[config.mk]
export PLATFORM = asap7
export DESIGN_NAME = cmd_sequencer_flat
export DESIGN_NICKNAME = d
export VERILOG_FILES = /design/src/rtl/cmd_sequencer_if.sv /design/src/rtl/cmd_sequencer.sv /design/src/flat_wrapper.sv
export SDC_FILE = /design/constraint.sdc
export NUM_CORES = 1
export LEC_CHECK = 0
export ABC_AREA = 1
export BUFFER_PORTS_ARGS = -buffer_cell BUFx2_ASAP7_75t_R
export CELL_PAD_IN_SITES_DETAIL_PLACEMENT = 1
export CELL_PAD_IN_SITES_GLOBAL_PLACEMENT = 2
export CORE_ASPECT_RATIO = 1.2
export CORE_MARGIN = 1
export CORE_UTILIZATION = 37
export CORNER = WC
export DETAILED_ROUTE_END_ITERATION = 12
export PLACE_DENSITY_LB_ADDON = 0.1
export SKIP_LAST_GASP = 1
export SYNTH_ARGS = -nofsm -noshare
export SYNTH_HDL_FRONTEND = slang
export SYNTH_SLANG_ARGS = --single-unit
[constraint.sdc]
# times in ps, capacitances in fF
create_clock -name clk -period 2940 [get_ports clk]
set_input_delay 588 -clock clk [delete_from_list [all_inputs] [get_ports clk]]
set_output_delay 588 -clock clk [all_outputs]
set_load 5 [all_outputs]
[src/rtl/cmd_sequencer_if.sv]
// Sequencer bus: command FIFO pop side, engine start/done handshake, batch control and status.
// master = host/FIFO/engine side, slave = the sequencer itself.
interface cmd_sequencer_if #(
  parameter int CMD_WORDS = 8,
  parameter int WORD_W    = 32,
  parameter int CNT_W     = 7
);
  logic                        op_en;
  logic [CNT_W-1:0]            cmd_size;
  logic                        cmd_valid;
  logic [WORD_W-1:0]           cmd_data;
  logic                        cmd_rd_en;
  logic [CMD_WORDS*WORD_W-1:0] cmd_out;
  logic                        engine_valid;
  logic                        engine_ready;
  logic                        engine_done;
  logic                        engine_reset;
  logic [CNT_W-1:0]            done_count;
  logic                        busy;
  logic                        irq;
  logic                        irq_clr;
  logic                        err;

  modport master (
    output op_en, cmd_size, cmd_valid, cmd_data, engine_ready, engine_done, irq_clr,
    input  cmd_rd_en, cmd_out, engine_valid, engine_reset, done_count, busy, irq, err
  );

  modport slave (
    input  op_en, cmd_size, cmd_valid, cmd_data, engine_ready, engine_done, irq_clr,
    output cmd_rd_en, cmd_out, engine_valid, engine_reset, done_count, busy, irq, err
  );
endinterface

[src/rtl/cmd_sequencer.sv]
// Command sequencer: fetches CMD_WORDS-word records into a shadow buffer, issues them to the engine,
// counts completions and raises a sticky irq per batch. Define CMD_TIMEOUT_EN for the RUN watchdog.
module cmd_sequencer #(
  parameter int CMD_WORDS      = 8,
  parameter int WORD_W         = 32,
  parameter int CNT_W          = 7,
  parameter int TIMEOUT_CYCLES = 65535
) (
  input  logic           clk,
  input  logic           rst,
  cmd_sequencer_if.slave bus
);

  localparam int WC_W = $clog2(CMD_WORDS);

  typedef logic [CMD_WORDS-1:0][WORD_W-1:0] rec_t;
  typedef enum logic [2:0] {IDLE, LOAD, ISSUE, RUN, FINISH} state_t;

  state_t           state_q, state_d;
  rec_t             cmd_out_q, cmd_out_d;
  rec_t             shadow_q, shadow_d;
  logic             shadow_full_q, shadow_full_d;
  logic [WC_W-1:0]  wcnt_q, wcnt_d;
  logic [CNT_W-1:0] fetched_q, fetched_d;
  logic [CNT_W-1:0] done_count_q, done_count_d;
  logic [CNT_W-1:0] size_q, size_d;
  logic [CNT_W-1:0] done_inc;
  logic             irq_q, irq_d;
  logic             rd_en;

`ifdef CMD_TIMEOUT_EN
  localparam int TMO_W = $clog2(TIMEOUT_CYCLES + 1);
  localparam logic [TMO_W-1:0] TMO_LAST = TMO_W'(TIMEOUT_CYCLES - 1);
  logic [TMO_W-1:0] tmo_q, tmo_d;
  logic             err_q, err_d;
`endif

  always_comb begin
    state_d       = state_q;
    cmd_out_d     = cmd_out_q;
    shadow_d      = shadow_q;
    shadow_full_d = shadow_full_q;
    wcnt_d        = wcnt_q;
    fetched_d     = fetched_q;
    done_count_d  = done_count_q;
    size_d        = size_q;
    irq_d         = irq_q;
    done_inc      = done_count_q + CNT_W'(1);
`ifdef CMD_TIMEOUT_EN
    tmo_d         = tmo_q;
    err_d         = err_q;
`endif

    // Prefetch runs in every active state; a full shadow blocks it until LOAD drains it.
    rd_en = (state_q != IDLE) && (state_q != FINISH) && !shadow_full_q && (fetched_q < size_q);
    if (rd_en && bus.cmd_valid) begin
      shadow_d[wcnt_q] = bus.cmd_data;
      if (wcnt_q == WC_W'(CMD_WORDS - 1)) begin
        wcnt_d        = '0;
        shadow_full_d = 1'b1;
        fetched_d     = fetched_q + CNT_W'(1);
      end else begin
        wcnt_d = wcnt_q + WC_W'(1);
      end
    end

    case (state_q)
      IDLE: begin
        if (bus.op_en) begin
          if (bus.cmd_size != '0) begin
            size_d        = bus.cmd_size;
            fetched_d     = '0;
            done_count_d  = '0;
            wcnt_d        = '0;
            shadow_full_d = 1'b0;
            state_d       = LOAD;
          end else begin
            irq_d   = 1'b1;
            state_d = FINISH;
          end
        end
      end
      LOAD: begin
        if (shadow_full_q) begin
          cmd_out_d     = shadow_q;
          shadow_full_d = 1'b0;
          state_d       = ISSUE;
        end
      end
      ISSUE: begin
        if (bus.engine_ready) begin
          state_d = RUN;
`ifdef CMD_TIMEOUT_EN
          tmo_d   = '0;
`endif
        end
      end
      RUN: begin
        // A completion in the limit cycle takes priority over the watchdog.
        if (bus.engine_done) begin
          done_count_d = done_inc;
          if (done_inc == size_q) begin
            irq_d   = 1'b1;
            state_d = FINISH;
          end else begin
            state_d = LOAD;
          end
        end
`ifdef CMD_TIMEOUT_EN
        else if (tmo_q == TMO_LAST) begin
          err_d   = 1'b1;
          irq_d   = 1'b1;
          state_d = FINISH;
        end else begin
          tmo_d = tmo_q + TMO_W'(1);
        end
`endif
      end
      FINISH: begin
        if (bus.irq_clr) begin
          irq_d   = 1'b0;
`ifdef CMD_TIMEOUT_EN
          err_d   = 1'b0;
`endif
          state_d = IDLE;
        end
      end
      default: state_d = IDLE;
    endcase
  end

  always_ff @(posedge clk or posedge rst) begin
    if (rst) begin
      state_q       <= IDLE;
      cmd_out_q     <= '0;
      shadow_q      <= '0;
      shadow_full_q <= 1'b0;
      wcnt_q        <= '0;
      fetched_q     <= '0;
      done_count_q  <= '0;
      size_q        <= '0;
      irq_q         <= 1'b0;
`ifdef CMD_TIMEOUT_EN
      tmo_q         <= '0;
      err_q         <= 1'b0;
`endif
    end else begin
      state_q       <= state_d;
      cmd_out_q     <= cmd_out_d;
      shadow_q      <= shadow_d;
      shadow_full_q <= shadow_full_d;
      wcnt_q        <= wcnt_d;
      fetched_q     <= fetched_d;
      done_count_q  <= done_count_d;
      size_q        <= size_d;
      irq_q         <= irq_d;
`ifdef CMD_TIMEOUT_EN
      tmo_q         <= tmo_d;
      err_q         <= err_d;
`endif
    end
  end

  assign bus.cmd_rd_en    = rd_en;
  assign bus.cmd_out      = cmd_out_q;
  assign bus.engine_valid = (state_q == ISSUE);
  assign bus.engine_reset = (state_q == IDLE) || (state_q == LOAD) || (state_q == FINISH);
  assign bus.busy         = (state_q != IDLE);
  assign bus.done_count   = done_count_q;
  assign bus.irq          = irq_q;

`ifdef CMD_TIMEOUT_EN
  assign bus.err = err_q;
`else
  // Without the watchdog the limit has no effect and err never rises.
  assign bus.err = 1'b0 && (TIMEOUT_CYCLES > 0);
`endif

endmodule

[src/flat_wrapper.sv]
// flat-port wrapper written by rule: the top's interface ports become plain ports
module cmd_sequencer_flat 
#(
  parameter int CMD_WORDS      = 8,
  parameter int WORD_W         = 32,
  parameter int CNT_W          = 7,
  parameter int TIMEOUT_CYCLES = 65535
)
  (clk, rst, bus_op_en, bus_cmd_size, bus_cmd_valid, bus_cmd_data, bus_engine_ready, bus_engine_done, bus_irq_clr, bus_cmd_rd_en, bus_cmd_out, bus_engine_valid, bus_engine_reset, bus_done_count, bus_busy, bus_irq, bus_err);
  cmd_sequencer_if #(.CMD_WORDS(CMD_WORDS), .WORD_W(WORD_W), .CNT_W(CNT_W)) bus_i ();
  input  logic clk;
  input  logic rst;
  input wire logic [$bits(bus_i.op_en)-1:0] bus_op_en;
  input wire logic [$bits(bus_i.cmd_size)-1:0] bus_cmd_size;
  input wire logic [$bits(bus_i.cmd_valid)-1:0] bus_cmd_valid;
  input wire logic [$bits(bus_i.cmd_data)-1:0] bus_cmd_data;
  input wire logic [$bits(bus_i.engine_ready)-1:0] bus_engine_ready;
  input wire logic [$bits(bus_i.engine_done)-1:0] bus_engine_done;
  input wire logic [$bits(bus_i.irq_clr)-1:0] bus_irq_clr;
  output wire logic [$bits(bus_i.cmd_rd_en)-1:0] bus_cmd_rd_en;
  output wire logic [$bits(bus_i.cmd_out)-1:0] bus_cmd_out;
  output wire logic [$bits(bus_i.engine_valid)-1:0] bus_engine_valid;
  output wire logic [$bits(bus_i.engine_reset)-1:0] bus_engine_reset;
  output wire logic [$bits(bus_i.done_count)-1:0] bus_done_count;
  output wire logic [$bits(bus_i.busy)-1:0] bus_busy;
  output wire logic [$bits(bus_i.irq)-1:0] bus_irq;
  output wire logic [$bits(bus_i.err)-1:0] bus_err;
  assign bus_i.op_en = bus_op_en;
  assign bus_i.cmd_size = bus_cmd_size;
  assign bus_i.cmd_valid = bus_cmd_valid;
  assign bus_i.cmd_data = bus_cmd_data;
  assign bus_i.engine_ready = bus_engine_ready;
  assign bus_i.engine_done = bus_engine_done;
  assign bus_i.irq_clr = bus_irq_clr;
  assign bus_cmd_rd_en = bus_i.cmd_rd_en;
  assign bus_cmd_out = bus_i.cmd_out;
  assign bus_engine_valid = bus_i.engine_valid;
  assign bus_engine_reset = bus_i.engine_reset;
  assign bus_done_count = bus_i.done_count;
  assign bus_busy = bus_i.busy;
  assign bus_irq = bus_i.irq;
  assign bus_err = bus_i.err;
  cmd_sequencer #(.CMD_WORDS(CMD_WORDS), .WORD_W(WORD_W), .CNT_W(CNT_W), .TIMEOUT_CYCLES(TIMEOUT_CYCLES)) u_core (.clk(clk), .rst(rst), .bus(bus_i));
endmodule
==> results of run 1 <==
-- cell families after synthesis --
family,synth area share
simple gates,0.1648
other cells,0.0002473
xor+xnor,0.003215
flops,0.5797
compound gates,0.1660
fa+ha+maj,0.0007418
buf+inv,0.08523
-- worst paths after layout --
path                                      endpoint  cells after the start
setup / recovery                     bus_cmd_rd_en                      6
hold / removal                u_core.shadow_q[130]                      1
setup reg to reg           u_core.bus.cmd_out[128]                      8
hold reg to reg               u_core.shadow_q[130]                      1
max in group asynchronous         u_core.size_q[3]                      4
min in group asynchronous  u_core.bus.cmd_out[181]                      2
-- state kept, by name, summed over array words and instances (netlist names) --
name	count
u_core.wcnt_q	3
u_core.size_q	7
u_core.bus.irq	1
u_core.shadow_full_q	1
u_core.state_q	3
u_core.shadow_q	256
u_core.bus.cmd_out	256
u_core.fetched_q	7
u_core.bus.done_count	7
-- final cells by class --
cell class,count,area [um^2],share of cell area
flip-flops and latches,541,205.1,0.4980
well taps,313,9.127,0.02216
multi-input cells,1247,118.5,0.2878
tie cells,542,23.71,0.05756
clock buffers,48,12.38,0.03006
repair buffers,341,25.69,0.06238
clock inverters,9,0.8019,0.001947
inverters,373,16.53,0.04015
-- routing by layer --
layer  track usage  vias up  wire length, um
M1               -     8127                -
M2          0.2275    13350             3473
M6               0        0                0
M5         0.01492        0              213
M4         0.01946      188              606
M7               0        -                0
M3          0.1993     1010             4327
-- power by group through the flow --
stage	registers, W	clock network, W	logic (W)
4_1_cts	0.000336	0.000133	0.000328
5_1_grt	0.000340	0.000139	0.000343
6_report	0.000335	0.000131	0.000325
3_5_place_dp	0.000340	0	0.000327
2_1_floorplan	0.000333	0	0.000261
3_3_place_gp	0.000338	0	0.000324
-- critical path, stage by stage (launching register included) --
cell and delay, ps:
DFFASRHQNx1 123, INVx1 46, MAJx2 44, AND3x1 43, OAI21x1 35, NOR2x1 28
BUFx2 48
-- layout by cell type, fill, tap and decap left out, types with 2 or more instances in the layout --
cell type / instances
NOR2x2: 4
OA22x2: 3
NOR2x1: 316
INVx1: 365
TIEHIx1: 541
AND3x4: 2
OAI21x1: 203
INVx2: 4
AND2x2: 8
OR2x2: 3
NAND2x2: 4
BUFx6f: 2
INVx3: 8
AO21x1: 367
AOI21x1: 7
AND3x1: 14
BUFx8: 10
OR3x1: 65
OA21x2: 2
BUFx16f: 28
INVx5: 2
NAND2x1: 214
BUFx10: 7
BUFx5: 14
AO22x1: 7
DFFASRHQNx1: 541
XOR2x2: 5
AOI22x1: 4
NAND3x1: 7
MAJx2: 2
BUFx2: 323
BUFx3: 5
NOR3x1: 4
-- stage by stage --
stage	utilization	hold WS (ps)
final	0.4329	85.04
after global routing	0.4329	87.82
after CTS	0.4329	85.81
after detailed placement	0.4191	85.86
after global placement	0.4191	84.99
after floorplan	-	82.37
==> results.yml, run 1 <==
run_status:
  run_status: "finished clean"
cells_and_area:
  final_cells: 3414
  finalNetCount: 3123
  finalInstanceArea_um2: 411.8
  syn_to_final_growth_pct: 16.41
  diodes: 0
  drive_gt1_frac: 0.1425
  nFillCells: 5996
synth:
  yosys-top-cells-count: "541 x DFFASRHQNx1, 369 x INVx1, 367 x AO21x1"
  yosysMostFrequentCell: "DFFASRHQNx1"
  synth_area_per_cell_um2: 0.1524
  synthesis.area_um2: 353.8
  ys.warnings.count: 1
  synth_cell_type_count: 36
  yosysSeqAreaShare: 0.5797
  synth_area_leaders: "DFFASRHQNx1 58%, AO21x1 9.1%, NOR2x1 7.8%"
  ys_async_sr_fraction: 1.000
  synth_cells: 2322
  ys.flop_type: "DFFASRHQNx1"
  yosysTopAreaCell: "DFFASRHQNx1"
  synth_top_area_frac: 0.5797
  yosys_register_bits: 541
clocking:
  cts_num_sinks: 541
  cts_resized: 0
  holdBufCountCts: 0
  cts_tree: "built"
  clock_latency_ps: 155
  clk_pin_slew_ps: 25
  cts_max_level: 1
  cts_buffers: 31
  postCtsSetupBuffers: 0
  cts_buffer_depth: 3
  root_buffer: "BUFx8"
power:
  power.switching_w: 0.0003146
  power.internal_w: 0.0004732
  clkPwrFrac: 0.166
  p_leak_nw: 3589
  power_w: 0.0007914
  share_comb_of_total_power: 0.411
  peakVddDrop_v: 0.0006281
  p_seq_frac: 0.424
  power_density_mw_per_mm2: 1922
  swShare: 0.3976
grt:
  grt_pass1_vias: 21330
  grt_pass1_wl_um: 12890
  grt_max_degree: 79
  overflow: 0
  grt.total_usage: 0.09462
setup_path:
  critPathLaunch: "u_core.size_q[6]"
  timing.rr.start: "u_core.state_q[0]"
  path_max_fanout: 4
  cp-end-kind: "output port"
  arrival_ps: 522
  ff2ff_setup_slack_ps: 2075
  critPathLaunchType: "flip-flop"
  crit_required_ps: 2352
  critPathKind: "flip-flop to output port"
placement:
  portBuffers: 313
  dp_hpwl_um: 6083
  dpl-instance-area_um2: 398.7
  pre_cts_slack_ps: 1803
  gp_congestion: 0.5531
  numPlacedInstances: 3357
timing:
  setup_violations: 0
  setup_ws_ps: 1830
  relSlewSlack: 0.03404
  finClkSkew_ps: 17.71
  fin_crit_sh: 0.3774
  slew_violations: 0
  min_period_ps: 1110
  clock.fmax_ghz: 0.9013
  hold_viol: 0
  tns_ps: 0
  tightest_slew_ps: 309.1
  rsz0062_at_grt: "false"
floorplan:
  ioPinCount: 315
  fp-row-count: 125
  die_x_um: 30.23
  start_util: 0.3719
  dieArea_mm2: 0.001084
  coreArea_um2: 951.3
  die_h_um: 35.87
routing:
  drtAntennaViolNets: 0
  wl_per_cell_um: 2.525
  dr.pass1.iters: 4
  vias: 22680
  drtIter0Drc: 629
  drt-vias-per-instance: 6.642
  routed_wl_um: 8620
  drcViolationCount: 0
run:
  cap_violations: 0
hold_path:
  min_from: "u_core.shadow_q[130]"
  min_path_type: "flip-flop to flip-flop"
No activity file was read; power rests on OpenSTA's default activity.
==> run 2, diff against run 1 <==
--- a/config.mk
+++ b/config.mk
@@ -11,7 +11,7 @@
 export CELL_PAD_IN_SITES_GLOBAL_PLACEMENT = 2
 export CORE_ASPECT_RATIO = 1.2
 export CORE_MARGIN = 1
-export CORE_UTILIZATION = 37
+export CORE_UTILIZATION = 41
 export CORNER = WC
 export DETAILED_ROUTE_END_ITERATION = 12
 export PLACE_DENSITY_LB_ADDON = 0.1
==> constraint.sdc (replaced) <==
# times in ps, capacitances in fF
create_clock -name clk -period 1120 [get_ports clk]
set_input_delay 224 -clock clk [delete_from_list [all_inputs] [get_ports clk]]
set_output_delay 224 -clock clk [all_outputs]
set_load 5 [all_outputs]
==> run 2 against run 1 <==
Combinational power increased to 2.6 times the previous value; non-clock buffer count increased by 6; clock skew increased by 1.0 ps; largest cell class unchanged; total power increased to 2.6 times the previous value; global-route usage increased by 0.91 points; routed wire length decreased by 0.53%; design area about the same; hold slack got worse by 0.30 ps; utilization increased by 5.0 points.
==> results.yml, run 2 (synthesis gave the netlist of run 1 again) <==
run_status:
  run_status: "finished clean"
floorplan:
  die_h_um: 34.18
  start_util: 0.4146
  ioPinCount: 315
  coreArea_um2: 853.3
  dieArea_um2: 984.8
  fp-row-count: 118
  die_x_um: 28.82
timing:
  tns_ps: 0
  setup_violations: 0
  min_period_ps: 773.1
  relSlewSlack: 0.1266
  tightest_slew_ps: 279.5
  slew_violations: 0
  fin_crit_sh: 0.6903
  finClkSkew_ps: 18.72
  hold_viol: 0
  setup_ws_ps: 346.9
  rsz0062_at_grt: "false"
  clock.fmax_ghz: 1.294
routing:
  wl_per_cell_um: 2.521
  wl_m4_um: 631
  wirelength_m2_um: 3333
  dr.pass1.iters: 5
  drt-vias-per-instance: 6.719
  drcViolationCount: 0
  m3RoutedLength_um: 4424
  vias: 22850
  drtIter0Drc: 550
  drtAntennaViolNets: 0
  routed_wl_um: 8574
  top_layer: "M5"
clocking:
  root_buffer: "BUFx8"
  postCtsSetupBuffers: 0
  cts_tree: "built"
  cts_resized: 0
  cts_max_level: 1
  holdBufCountCts: 0
  clk_pin_slew_ps: 24
  cts_buffer_depth: 3
  cts_num_sinks: 541
  clock_latency_ps: 150
  cts_buffers: 30
grt:
  grt_max_degree: 96
  grt.total_usage: 0.1037
  grt_pass1_wl_um: 12850
  overflow: 0
  grt_pass1_vias: 21550
setup_path:
  rr_endpoint: "u_core.shadow_q[60]"
  timing.rr.start: "u_core.size_q[6]"
  path_buf_inv: 2
  arrival_ps: 874
  critPathKind: "flip-flop to flip-flop"
  cp-end-kind: "flip-flop"
  path_cells: "INVx1, MAJx2, AND3x1, OAI21x1, NOR3x2, NAND2x2, NOR2x2, BUFx5, NAND2x1, OAI21x1"
  cp_slowest_cell: "DFFASRHQNx1"
  ff2ff_setup_slack_ps: 347
  critPathLaunchType: "flip-flop"
  reg2reg_depth: 10
  crit_required_ps: 1221
  cp_slowest_stage_delay_ps: 125
  path_max_fanout: 40
  cp_top_family: "simple AND/OR/NAND/NOR gates"
  cpMostUsedCell: "OAI21x1"
cells_and_area:
  multiInputGateArea_um2: 118.5
  finalNetCount: 3128
  most-common-layout-cells: "541 x DFFASRHQNx1, 541 x TIEHIx1, 367 x AO21x1"
  nFillCells: 5644
  drive_gt1_frac: 0.1436
  seq_area_um2: 205.1
  diodes: 0
  syn_to_final_growth_pct: 16.39
power:
  power.switching_w: 0.0008258
  p_leak_nw: 3591
  p_seq_frac: 0.424
  power_density_mw_per_mm2: 5022
  swShare: 0.3994
  share_comb_of_total_power: 0.412
  peakVddDrop_v: 0.002326
  clkPwrFrac: 0.163
  power.internal_w: 0.001238
hold_path:
  min_to: "u_core.shadow_q[157]"
  min_from: "u_core.shadow_q[157]"
  min_path_type: "flip-flop to flip-flop"
  min_path_cells: 1
placement:
  dp_hpwl_um: 6012
  gp_congestion: 0.5504
  portBuffers: 313
  pre_cts_slack_ps: 373.1
run:
  cap_violations: 0
run 2: changes by cell type in the layout (fill, tap and decap cells not counted), moves of 2 or more:
cell    before  now
BUFx3        5    1
BUFx5       14   10
BUFx2      323  335
INVx5        2    0
BUFx6f       2    6
run 2: worst max path at each step:
stage,end,cells past startpoint,from
floorplan,u_core.bus.cmd_out[0],1,rst
global placement,u_core.shadow_q[57],10,u_core.size_q[6]
detailed placement,u_core.shadow_q[59],10,u_core.size_q[6]
CTS,u_core.shadow_q[59],10,u_core.size_q[6]
global route,u_core.shadow_q[60],10,u_core.size_q[6]
finish,u_core.shadow_q[60],10,u_core.size_q[6]
run 2: power by group through the flow:
stage / Clock (W) / Sequential (W) / Combinational (W)
2_1_floorplan: 0 / 0.000871 / 0.000682
3_3_place_gp: 0 / 0.000885 / 0.000848
3_5_place_dp: 0 / 0.000888 / 0.000858
4_1_cts: 0.000342 / 0.000880 / 0.000862
5_1_grt: 0.000356 / 0.000891 / 0.000898
6_report: 0.000338 / 0.000877 / 0.000852
run 2: cell type report:
class,count,area share
inverter,373,0.04033
clock buffer,49,0.02992
multi-input combinational,1247,0.2878
timing repair buffer,347,0.06360
sequential,541,0.4981
tie,542,0.05758
clock inverter,6,0.001700
tap,296,0.02096
run 2: routing by layer:
layer  GRT usage  vias to the layer above
M4       0.02092                      194
M1             -                     8136
M5       0.01413                        0
M3        0.2247                     1039
M7             0                        -
M2        0.2452                    13480
M6             0                        0
run 2: stage by stage:
| stage | hold WS (ps) | instances | utilization | area [um^2] | total power, W |
|---|---|---|---|---|---|
| final | 84.74 | 3401 | 0.4825 | 411.8 | 0.002068 |
| after global routing | 87.46 | 3401 | 0.4825 | 411.8 | 0.002145 |
| after CTS | 85.84 | 3401 | 0.4825 | 411.8 | 0.002083 |
| after detailed placement | 85.93 | 3346 | 0.4673 | 398.7 | 0.001746 |
| after global placement | 85.27 | 3346 | 0.4673 | 398.7 | 0.001733 |
| after floorplan | 82.37 | 2862 | - | 377.4 | 0.001553 |
